## src/rtl/cache_mem_arbiter.sv

```systemverilog
// Arbitrates the icache and dcache onto a single-ported RAM with data priority.
// Optional instruction anti-starvation counter enabled by defining ARB_ANTI_STARVE_EN.
module cache_mem_arbiter #(
    parameter int WORD_W     = 32,
    parameter int STARVE_LIM = 4
) (
    input  logic              CLK,
    input  logic              nRST,
    input  logic              iREN,
    input  logic [WORD_W-1:0] iaddr,
    output logic              iwait,
    output logic [WORD_W-1:0] iload,
    input  logic              dREN,
    input  logic              dWEN,
    input  logic [WORD_W-1:0] daddr,
    input  logic [WORD_W-1:0] dstore,
    output logic              dwait,
    output logic [WORD_W-1:0] dload,
    output logic              ramREN,
    output logic              ramWEN,
    output logic [WORD_W-1:0] ramaddr,
    output logic [WORD_W-1:0] ramstore,
    input  logic [WORD_W-1:0] ramload,
    input  logic [1:0]        ramstate,
    output logic              ram_err
);

    localparam logic [1:0] RAM_ACCESS = 2'd2;
    localparam logic [1:0] RAM_ERROR  = 2'd3;

    typedef enum logic [1:0] {
        IDLE = 2'd0,
        IGNT = 2'd1,
        DGNT = 2'd2
    } state_t;

    state_t state_reg, state_next;
    logic   ram_err_reg, ram_err_next;
    logic   dreq;
    logic   d_done, i_done;
    logic   i_first;

    assign dreq   = dREN | dWEN;
    assign d_done = (state_reg == DGNT) && (ramstate == RAM_ACCESS);
    assign i_done = (state_reg == IGNT) && (ramstate == RAM_ACCESS);

`ifdef ARB_ANTI_STARVE_EN
    localparam int CNT_W = $clog2(STARVE_LIM + 1);

    logic [CNT_W-1:0] starve_reg, starve_next;

    // Counts back-to-back data completions that happened while an instruction fetch waited.
    always_comb begin
        starve_next = starve_reg;
        if (i_done) begin
            starve_next = '0;
        end else if (d_done) begin
            if (!iREN)
                starve_next = '0;
            else if (starve_reg != CNT_W'(STARVE_LIM))
                starve_next = starve_reg + CNT_W'(1);
        end
    end

    always_ff @(posedge CLK or negedge nRST) begin
        if (!nRST)
            starve_reg <= '0;
        else
            starve_reg <= starve_next;
    end

    assign i_first = iREN && (starve_reg == CNT_W'(STARVE_LIM));
`else
    logic unused_starve_lim;
    assign unused_starve_lim = (STARVE_LIM > 0);
    assign i_first           = 1'b0;
`endif

    always_ff @(posedge CLK or negedge nRST) begin
        if (!nRST) begin
            state_reg   <= IDLE;
            ram_err_reg <= 1'b0;
        end else begin
            state_reg   <= state_next;
            ram_err_reg <= ram_err_next;
        end
    end

    assign ram_err = ram_err_reg;

    always_comb begin
        state_next   = state_reg;
        ram_err_next = ram_err_reg;
        iwait        = 1'b1;
        dwait        = 1'b1;
        iload        = '0;
        dload        = '0;
        ramREN       = 1'b0;
        ramWEN       = 1'b0;
        ramaddr      = '0;
        ramstore     = '0;

        case (state_reg)
            IDLE: begin
                if (i_first)
                    state_next = IGNT;
                else if (dreq)
                    state_next = DGNT;
                else if (iREN)
                    state_next = IGNT;
            end
            DGNT: begin
                ramaddr  = daddr;
                ramstore = dstore;
                ramWEN   = dWEN;
                ramREN   = dREN & ~dWEN;
                if (ramstate == RAM_ACCESS) begin
                    dwait      = 1'b0;
                    dload      = ramload;
                    state_next = IDLE;
                end else if (!dreq) begin
                    state_next = IDLE;
                end
                if (ramstate == RAM_ERROR)
                    ram_err_next = 1'b1;
            end
            IGNT: begin
                ramaddr = iaddr;
                ramREN  = iREN;
                if (ramstate == RAM_ACCESS) begin
                    iwait      = 1'b0;
                    iload      = ramload;
                    state_next = IDLE;
                end else if (!iREN) begin
                    state_next = IDLE;
                end
                if (ramstate == RAM_ERROR)
                    ram_err_next = 1'b1;
            end
            default: state_next = IDLE;
        endcase
    end

endmodule

```

## config.mk

```make
export PLATFORM = ihp-sg13g2
export DESIGN_NAME = cache_mem_arbiter
export DESIGN_NICKNAME = d
export VERILOG_FILES = /design/src/rtl/cache_mem_arbiter.sv
export SDC_FILE = /design/constraint.sdc
export NUM_CORES = 1
export LEC_CHECK = 0
export BUFFER_PORTS_ARGS = -buffer_cell sg13g2_buf_2
export CELL_PAD_IN_SITES_DETAIL_PLACEMENT = 0
export CELL_PAD_IN_SITES_GLOBAL_PLACEMENT = 1
export CORE_MARGIN = 17
export CORE_UTILIZATION = 17
export DETAILED_ROUTE_END_ITERATION = 16
export PLACE_DENSITY_LB_ADDON = 0.1
export SYNTH_ARGS = -nofsm -noshare
export SYNTH_HDL_FRONTEND = slang
export SYNTH_SLANG_ARGS = --single-unit
```

## constraint.sdc

```tcl
create_clock -name CLK -period 1.5 [get_ports CLK]
set_clock_uncertainty 0.05 [all_clocks]
set_input_delay 0.075 -clock CLK [delete_from_list [all_inputs] [get_ports CLK]]
set_output_delay 0.075 -clock CLK [all_outputs]
set_load 0.02 [all_outputs]
```

[After elaboration in Yosys (flattened, before gate mapping)]
Cells that the tools add are included.
Operators by class
  eq/ne operators: 7
  muxes and demuxes: 17
  bitwise gates (word level): 3
  reductions and logical operators: 4
Operator list (number)
  $mux 32: 4
  $pmux 32 s2: 1
  $mux 2: 6
  $eq 2x2->1 const B: 3
  $ne 3x2->1 const B: 2
  $pmux 2 s3: 1
  $mux 1: 4
  $ne 3x3->1 const B: 1
  $reduce_and 3->1: 1
  $eq 2x1->1 const B: 1
  $logic_not 2->1: 1
  $pmux 1 s2: 1
  $reduce_and 2->1: 1
  $reduce_or 2->1: 1
  $and 1x1->1: 1
  $not 1->1: 1
  $or 1x1->1: 1
Word-level totals
  register bits: 3
  input port bits: 135
  output and inout bits: 133
  logic and storage cells: 33

[Longest topological paths before layout]
Gate-level depths: netlist of the first run.
  depth after elaboration: 4
  gate-level depth with buffers: 6
  mapped depth without buffers: 3

[Least setup slack after synthesis of the first run]
Ideal clock, no wire load.
  path type: flip-flop to output port
  start: reg state_reg[0]
  end: out iload[22]
  arrival: 0.779 ns
  required time: 1.375 ns
  path slack: 0.596 ns
  stages on the path, launching flop included: 7
  buffers on the path: 3
  cell sequence: dfrbpq_1 > nor2b_2 > buf_8 > and2_1 > buf_8 > buf_16 > and2_1
Between the ends
  longest elaborated chain between the ends: 2
Ends and longest elaborated chain
  start: declaration: RTL line 37  | state_t state_reg, state_next;
  start signal: assignment: RTL line 84  | state_reg <= state_next;
  $eq 2x1->1: RTL line 103  | case (state_reg)
  $mux 32: RTL line 103
  end: declaration: RTL line 12  | output logic [WORD_W-1:0] iload,
No other way between the ends.

[Final worst setup path of the first run]
  start: reg state_reg[1]
  end: out dload[14]
Between the ends
  longest elaborated chain between the ends: 2
Ends and longest elaborated chain
  $eq 2x2->1: RTL line 103
  $mux 32: RTL line 103
  end: declaration: RTL line 18  | output logic [WORD_W-1:0] dload,
No other way between the ends.

==> summary.md, run 1 <==
| Metric | Value |
|---|---|
| DRC Markers | 0 |
| CP Max Fanout | 8 |
| Max-fanout violation count | 0 |
| Clock transition at the registers of the reported paths | 0.03 ns |
| Critical Path Start Type | register |
| #FFs+latches synth | 3 |
| Synth-to-layout area growth | 107% |
| Cells after Synth | 204 |
| FILL cells | 880 |
| WP data arrival | 1.23 ns |
| Top achievable clock speed | around 740 MHz |
| First-pass GRT wire length | about 17 mm |
| Peak supply drop | 1980 uV |
| Cell Area, Synth | ~2100 um^2 |
| RSZ-0062 raised after global routing | false |
| Total gr overflow | 0 |
| Outcome | completed |
| Port Buffers | 267 |
| Final setup vio count | 0 |
| Wirelength per Cell | 25.3 um |
| Die X | about 150 um |
| Total core area | 12,200 um^2 |
| Max transition margin | 0.930 |
| CP endpoint kind | primary output |
| Worst-case clock buffer depth | 2 |
| CTS resizes | 0 |
| Clock latency on the worst-skew pair | 0.15 ns |
| Worst hold slack | about 0.033 ns |
| Worst-Margin Slew | 0.176 ns |
| Synth unique cells | 17 |
| Clock sinks | 3 |
| Register area share after synthesis | 0.0695 |
| Fin Setup TNS | 0 ns |
| Fin nets | just over 600 |
| Die area | 21,200 um^2 |
| CTS tree | built |
| Final HPWL DP | roughly 11 mm |
| Most common cell after layout, fill and taps aside | buf_2 |
| ANT cells | 0 |
| GRT Util Overall | 0.0725 |
| Starting Density | 0.174 |
| Yosys warning total | 1 |
| Setup bufs post-CTS | 0 |
| CTS Hold Bufs | 0 |
| Min Clock Period, post-route | roughly 1.4 ns |
| Syn_nets | ~340 |
| Routed Antenna Nets | 0 |
| Syn avg cell area | 10.4 um^2 |
| # Max-Cap Violations | 0 |
| Final hold vios | 0 |
| Metal3 WL | 5.06 mm |
| Share of cells above drive strength 1 | 0.575 |
| Yosys top cell area share | 0.429 |
| CP required | 1.37 ns |
| Initial antenna violation count | 0 |
| Max reg flops | 2 |
| Vias | 2,095 |
| Metal2 Wirelength | 6.94 mm |
| Placer Congestion | 0.603 |
| PwrDens | 176 nW/um^2 |
| Top post-synthesis cells by area | and2_1 43%, a22oi_1 17%, inv_1 9.5% |
| WS Path Type | register to primary output |
| Root Driver | buf_4 |
| Vias in the first global route | roughly 2,200 |
| Largest net degree at the start of global routing | 9 |
| Initial drt markers | 51 |
| Number of core rows | 29 |
| Fin crit share | 0.902 |
| CTS buffer count | 3 |
| Slew Viols, Final | 0 |
| Cell accounting for the most synthesized area | and2_1 |
| Vias per cell | 4.38 |
| First-pass DRT Iterations | 4 |
| Ports | 268 |
| Tap Count | 0 |
| Static leakage | 508 nW |
| Most frequent cells in the layout | 269 x buf_2, 100 x and2_1, 38 x inv_1 |
| Hold Crit Class | input port to register |
| Final wirelength | 12.1 mm |
| H-tree Lvls | 1 |
| Metal4 wire length | just under 90 um |
| Die H | 146 um |
## report_power, final
| group | total [mW] | internal [mW] | switching [mW] |
|---|---|---|---|
| clock network | 0.103 | 0.0745 | 0.0277 |
| logic | 0.561 | 0.269 | 0.292 |
| registers | 0.110 | 0.108 | 0.00227 |
| total | 0.774 | 0.451 | 0.322 |
## final cells by class
class | instances | area (um^2) | area share
clock buffer | 3 | 43.5 | 0.00993
clock inverter | 1 | 5.44 | 0.00124
inverter | 37 | 201 | 0.0459
multi-input combinational | 144 | 1380 | 0.315
sequential | 3 | 147 | 0.0335
timing repair buffer | 290 | 2610 | 0.595
## final timing paths
path                              start      endpoint  slack [ns]  cells after the start
hold reg to reg                 ram_err       ram_err        0.23                      1
max in group asynchronous          nRST  state_reg[1]        1.33                      1
min in group asynchronous          nRST       ram_err        0.05                      1
setup reg to reg           state_reg[1]       ram_err        0.62                      4
hold / removal                     iREN  state_reg[0]        0.03                      3
setup / recovery           state_reg[1]     dload[14]        0.15                      6
## synth_stat cells
master    count
or2_1         1
dfrbpq_1      3
nand2b_1      1
and2_1      100
o21ai_1       1
a21oi_1       1
buf_1         3
nor2b_2       2
nor2b_1       2
mux2_1        1
buf_8         7
a22oi_1      33
buf_2         7
buf_16        3
nor3_1        1
inv_1        37
nand2_1       1
## worst max-delay path, cell delays in order (launching register included)
cell      delay, ns
dfrbpq_1       0.21
nor2b_2        0.19
and2_1         0.23
buf_8          0.13
buf_1          0.11
and2_1         0.11
buf_2          0.10
## stage by stage
stage	cells	setup slack, ns	total power [mW]	utilization	cell area [um^2]
global placement	474	0.283	0.678	0.357	4340
CTS	478	0.0846	0.782	0.361	4390
detailed placement	474	0.257	0.676	0.357	4340
global route	478	0.0158	0.829	0.361	4390
floorplan	204	0.596	0.402	-	2120
finish	478	0.147	0.774	0.361	4390
## kinds of logic (layout without fill, tap and decap cells)
logic type	Yosys count	in the layout	synth area share
buffers and inverters	57	331	0.278
AOI/OAI and AO/OA	35	35	0.178
and+or+nand+nor	108	108	0.466
muxes	1	1	0.00858
DFF	3	3	0.0695
## layer usage
metal   part of all wire  GRT usage  vias to the layer above
Metal5                 0          0                        -
Metal4            0.0074          0                        0
Metal3              0.42      0.110                        8
Metal2              0.57      0.190                      908
Metal1                 -          -                     1179
No activity file was read; power rests on OpenSTA's default activity.
==> inputs of run 2 (changes only) <==
CORE_UTILIZATION = 15   (was 17)
CTS_BUF_LIST = sg13g2_buf_16   (was unset)
clock period = 1.4 ns   (was 1.5 ns; I/O delays follow)
==> run 2 against run 1 <==
Against the previous run: register-to-register slack gained 0.04 ns; critical path type unchanged; sequential share of layout area is 0.088 points lower; routed wire length rose by 4.8%; largest power group unchanged; power is 42% higher; setup slack got worse by 0.00074 ns; via count shrank 0.53%; worst hold slack better by 0.043 ns.
==> summary.md, run 2 (synthesized netlist as in run 1, its figures left out) <==
| Metric | Value |
|---|---|
| Outcome | completed |
| CTS buffer count | 3 (unchanged) |
| Port Buffers | 267 (unchanged) |
| Reg2reg setup slack | 0.66 ns (+0.04 ns) |
| Cell breakdown of the critical path | nor2b_2 -> buf_1 -> buf_1 -> a22oi_1 -> inv_1 -> buf_2 |
| Number of buffers and inverters on the critical path | 4 (+1) |
| Routed Antenna Nets | 0 (unchanged) |
| Metal4 wire length | 180 um (+100%) |
| PwrDens | 244 nW/um^2 (+38%) |
| Final wirelength | 12.7 mm (+4.8%) |
| Top achievable clock speed | 798 MHz |
| Setup slack after layout | 0.146 ns (-0.000738 ns) |
| CP Max Fanout | 8 (unchanged) |
| Clock transition at the registers of the reported paths | 0.02 ns (about the same) |
| Number of core rows | 30 (+3.4%) |
| Wirelength per Cell | 26.2 um (+3.7%) |
| Final hold vios | 0 (unchanged) |
| Largest net degree at the start of global routing | 9 (unchanged) |
| Final setup vio count | 0 (unchanged) |
| CP required | 1.28 ns (-0.09 ns) |
| H-tree Lvls | 1 (unchanged) |
| Share of cells above drive strength 1 | 0.573 (-0.00181) |
| ANT cells | 0 (unchanged) |
| Slowest stage delay, CP | 0.21 ns (-0.02 ns) |
| Starting Density | 0.158 (-0.0161) |
| Crit Reg-Reg Startpoint | state_reg[1] |
| Clock latency on the worst-skew pair | 0.12 ns (-0.03 ns) |
| Vias per cell | 4.31 (-1.6%) |
| Hold Crit Class | input port to register |
| Most common cell after layout, fill and taps aside | buf_2 |
| Critical Path Start Type | register |
| Fin Setup TNS | 0 ns (unchanged) |
| Die H | 153 um (+5.0%) |
| Total gr overflow | 0 (unchanged) |
| # Max-Cap Violations | 0 (unchanged) |
| Max transition margin | 0.937 (+0.00667) |
| Metal3 WL | 5.13 mm (+1.4%) |
| RSZ-0062 raised after global routing | false |
| WS Path Type | register to primary output |
| DRC Markers | 0 (unchanged) |
| Most frequent cells in the layout | 272 x buf_2, 100 x and2_1, 38 x inv_1 |
| First-pass GRT wire length | 17.6 mm (+3.4%) |
| Place WS | 0.167 ns (-0.0900 ns) |
| Vias | 2,084 (-0.53%) |
| Total core area | 13,400 um^2 (+10%) |
| WP data arrival | 1.13 ns (-0.10 ns) |
| Static leakage | 579 nW (+14%) |
| Crit. Startpoint | state_reg[1] |
| Worst-case clock buffer depth | 2 (unchanged) |
| Initial drt markers | 44 (-14%) |
| Die X | 153 um (+5.0%) |
| Metal2 Wirelength | 7.36 mm (+6.0%) |
| Fin crit share | 0.896 |
| Die area | 23,300 um^2 (+10%) |
| Layout Utilization | 0.336 (-0.0245) |
| Most used cell, CP | buf_1 |
| Fin nets | 619 (+0.81%) |
| Slew Viols, Final | 0 (unchanged) |
| Tap Count | 0 (unchanged) |
| Initial antenna violation count | 0 (unchanged) |
| CTS tree | built |
| GRT Util Overall | 0.0683 (-0.00420) |
| Worst-Margin Slew | 0.159 ns (-0.0167 ns) |
| Crit-path slowest cell | dfrbpq_1 |
| CP endpoint kind | primary output |
| Ports | 268 (unchanged) |
| Peak supply drop | 5880 uV (+200%) |
| Hold path start | iREN |
| Min Clock Period, post-route | 1.25 ns |
| Placer Congestion | 0.605 (+0.33%) |
| Final HPWL DP | 11.7 mm (+4.5%) |
| Clock sinks | 3 (unchanged) |
| First-pass DRT Iterations | 4 (unchanged) |
| Worst hold slack | 0.0763 ns (+0.0431 ns) |
| Vias in the first global route | 2,220 (+2.3%) |
| CP delay by family, top | buffers and inverters |
| Power Total | 1.10 mW (+42%) |
| Root Driver | buf_16 |
| Max reg flops | 2 (unchanged) |
| Synth-to-layout area growth | 113% |
| Max-fanout violation count | 0 (unchanged) |
## run 2: cell types whose count changed in the layout (fill, tap and decap cells not counted), sizes merged
cell  previous run  this run
buf            293       298
## run 2: area by class of cell
class,count,area (um^2)
clock buffers,3,136
clock inverters,1,5.44
fillers,973,8890
inverters,37,201
multi-input cells,144,1380
flip-flops and latches,3,147
repair buffers,295,2630
## run 2: through the flow
step           area, um^2  instances
3_3_place_gp         4330        476
5_1_grt              4510        483
6_report             4510        483
2_1_floorplan        2120        204
3_5_place_dp         4330        476
4_1_cts              4480        480
## run 2: worst min-delay path: stages
cell and delay (ns):
buf_2 0.06, inv_1 0.04, nor3_1 0.04
## run 2: what timing repair did
item	4_1_cts	5_1_grt
resized for setup	0	4
hold buffers	0	0
endpoints found under the setup margin	0	37
setup buffers	0	3
## run 2: final timing paths
| check | end | cells past startpoint |
|---|---|---|
| worst max-delay path | ramaddr[14] | 6 |
| max in group asynchronous | state_reg[1] | 1 |
| worst min-delay path | state_reg[0] | 3 |
| min in group asynchronous | ram_err | 1 |
| worst min register to register | ram_err | 1 |
| worst max register to register | ram_err | 4 |
## run 2: routing by layer
layer	vias to the layer above	share of wire	GRT usage
Metal4	0	0.014	0
Metal2	875	0.58	0.182
Metal1	1189	-	-
Metal3	20	0.40	0.101
Metal5	-	0	0
## run 2: power breakdown
group	total, mW	internal [mW]	switching, mW
Sequential	0.118	0.116	0.00251
Clock	0.370	0.312	0.0570
Combinational	0.609	0.292	0.317
Total	1.10	0.720	0.377
==> inputs of run 3 (changes only) <==
clock period = 1.31 ns   (was 1.4 ns; I/O delays follow)
==> run 3 against run 2 <==
Against the previous run: sequential power grew 7%; critical endpoint is now dload[1]; critical path depth is the same; die area is the same; final cell count grew 0.62%; utilization grew 0.16 points; power grew 7.2%; register-to-register slack lost 0.28 ns; critical path type unchanged; via count grew 3.4%.
==> summary.md, run 3 (synthesized netlist as in run 1, its figures left out) <==
| Metric | Value |
|---|---|
| Outcome | completed |
| First-pass GRT wire length | 17.6 mm (+0.33%) |
| Ports | 268 (unchanged) |
| Fin Setup TNS | 0 ns (unchanged) |
| Final wirelength | 12.7 mm (+0.43%) |
| Hold path start | iREN |
| Hold Crit Class | input port to register |
| DRC Markers | 0 (unchanged) |
| Multi-input gate area | 1380 um^2 (+0.13%) |
| Vias per cell | 4.43 (+2.8%) |
| Max transition margin | 0.938 (+0.00185) |
| Seq pwr share | 0.107 (about the same) |
| Crit. Startpoint | state_reg[1] |
| Fin nets | 622 (+0.48%) |
| Critical Path Start Type | register |
| Tap Count | 0 (unchanged) |
| CP delay by family, top | simple AND/OR/NAND/NOR gates |
| WS Path Type | register to primary output |
| Clock group share of total power | 0.336 (about the same) |
| Largest net degree at the start of global routing | 9 (unchanged) |
| Slowest stage delay, CP | 0.20 ns (about the same) |
| CP required | 1.19 ns (-0.09 ns) |
| Starting Density | 0.158 (unchanged) |
| CTS tree | built |
| Max-fanout violation count | 0 (unchanged) |
| Worst-case clock buffer depth | 2 (unchanged) |
| Static leakage | 580 nW (about the same) |
| First-pass DRT Iterations | 4 (unchanged) |
| Clock sinks | 3 (unchanged) |
| Final hold vios | 0 (unchanged) |
| Number of core rows | 30 (unchanged) |
| Port Buffers | 267 (unchanged) |
| Pint | 771 uW (+7.1%) |
| Total gr overflow | 0 (unchanged) |
| Reg area | 147 um^2 (unchanged) |
| Switching Share | 0.344 (+0.000742) |
| Wirelength per Cell | 26.2 um (-0.19%) |
| ANT cells | 0 (unchanged) |
| Vias in the first global route | 2,269 (+2.2%) |
| Gate power share | 0.557 (+0.002) |
| Vias | 2,155 (+3.4%) |
| Clock latency on the worst-skew pair | 0.11 ns (about the same) |
| PwrDens | 260 nW/um^2 (+6.7%) |
| Sw Pwr | 404 uW (+7.4%) |
| FILL cells | 970 (-0.31%) |
| H-tree Lvls | 1 (unchanged) |
| Die area | 23,300 um^2 (unchanged) |
| Cell breakdown of the critical path | nor2b_2 -> and2_2 -> buf_2 -> buf_1 -> and2_1 -> buf_2 |
| Max reg flops | 2 (unchanged) |
| Peak supply drop | 3330 uV (-43%) |
| Top achievable clock speed | 850 MHz |
| Initial drt markers | 56 (+27%) |
| Clock transition at the registers of the reported paths | 0.02 ns (about the same) |
| Min Clock Period, post-route | roughly 1.2 ns |
| Most common cell after layout, fill and taps aside | buf_2 |
| Placer Congestion | 0.597 (-1.3%) |
| Root Driver | buf_16 |
| Fin crit share | 0.898 |
| Final HPWL DP | 11.7 mm (+0.49%) |
| Total core area | 13,400 um^2 (unchanged) |
| CP Max Fanout | 7 (-1) |
| Synth-to-layout area growth | 114% |
| Most frequent cells in the layout | 271 x buf_2, 99 x and2_1, 38 x inv_1 |
| Power Total | 1.18 mW (+7.2%) |
| CTS Hold Bufs | 0 (unchanged) |
| Crit-path slowest cell | dfrbpq_1 |
| WP data arrival | 1.06 ns (-0.07 ns) |
| Most used cell, CP | buf_2 |
| Die H | 153 um (unchanged) |
| CP endpoint kind | primary output |
| Initial antenna violation count | 0 (unchanged) |
| Routed Antenna Nets | 0 (unchanged) |
| Worst-Margin Slew | 0.154 ns (-0.00464 ns) |
| # Max-Cap Violations | 0 (unchanged) |
| Number of buffers and inverters on the critical path | 3 (-1) |
| CTS buffer count | 3 (unchanged) |
| Share of cells above drive strength 1 | 0.570 (-0.00354) |
| Crit Reg-Reg Startpoint | state_reg[0] |
| Slew Viols, Final | 0 (unchanged) |
| GRT Util Overall | 0.0687 (+0.000381) |
| Die X | 153 um (unchanged) |
| Final setup vio count | 0 (unchanged) |
| RSZ-0062 raised after global routing | false |
[run 3: cell types whose count changed in the layout (fill, tap and decap cells not counted)]
| cell | change |
|---|---|
| buf_2 | -1 |
| buf_1 | +4 |
| and2_2 | +1 |
| and2_1 | -1 |
[run 3: final timing paths]
check / to / slack, ns / depth (start not counted)
setup / recovery: dload[1] / 0.13 / 6
hold / removal: state_reg[0] / 0.07 / 3
setup reg to reg: ram_err / 0.38 / 5
hold reg to reg: ram_err / 0.23 / 1
max in group asynchronous: state_reg[0] / 1.10 / 1
min in group asynchronous: ram_err / 0.09 / 1
[run 3: timing repair]
action | CTS | global route
setup buffers | 0 | 0
resized for setup | 0 | 3
endpoints found under the setup margin | 0 | 10
hold endpoints to repair | 0 | 0
[run 3: stage by stage]
stage                util  instance area [um^2]  setup WS (ns)  hold slack, ns  cells
finish              0.338                  4530          0.134          0.0670    486
global route        0.338                  4530        0.00234          0.0875    486
floorplan               -                  2120          0.416           0.102    204
CTS                 0.338                  4520         0.0566          0.0696    486
detailed placement  0.327                  4380          0.185           0.193    482
global placement    0.327                  4380          0.255           0.201    482
[run 3: routing by layer]
| layer | global-route usage | share of wire | routed length (um) | vias to the layer above |
|---|---|---|---|---|
| Metal1 | - | - | - | 1195 |
| Metal2 | 0.180 | 0.58 | 7420 | 954 |
| Metal3 | 0.104 | 0.42 | 5290 | 6 |
| Metal4 | 0 | 0.0015 | 19 | 0 |
| Metal5 | 0 | 0 | 0 | - |
[run 3: tightest hold or removal path, delay by kind of cell]
family,cells,cell delay [ns]
AND/OR/NAND/NOR,1,0.03
buffers and inverters,2,0.09
[run 3: layout make-up]
class                           count  share of cell area
Clock inverter                      1             0.00120
Clock buffer                        3              0.0301
Sequential cell                     3              0.0325
Timing Repair Buffer              298               0.586
Multi-Input combinational cell    144               0.305
Inverter                           37              0.0445
[run 3: power by group through the flow]
stage	sequential, mW	clock (mW)	combinational [mW]
2_1_floorplan	0.126	0	0.334
6_report	0.126	0.395	0.655
5_1_grt	0.127	0.404	0.708
3_5_place_dp	0.127	0	0.657
4_1_cts	0.127	0.399	0.658
3_3_place_gp	0.127	0	0.657
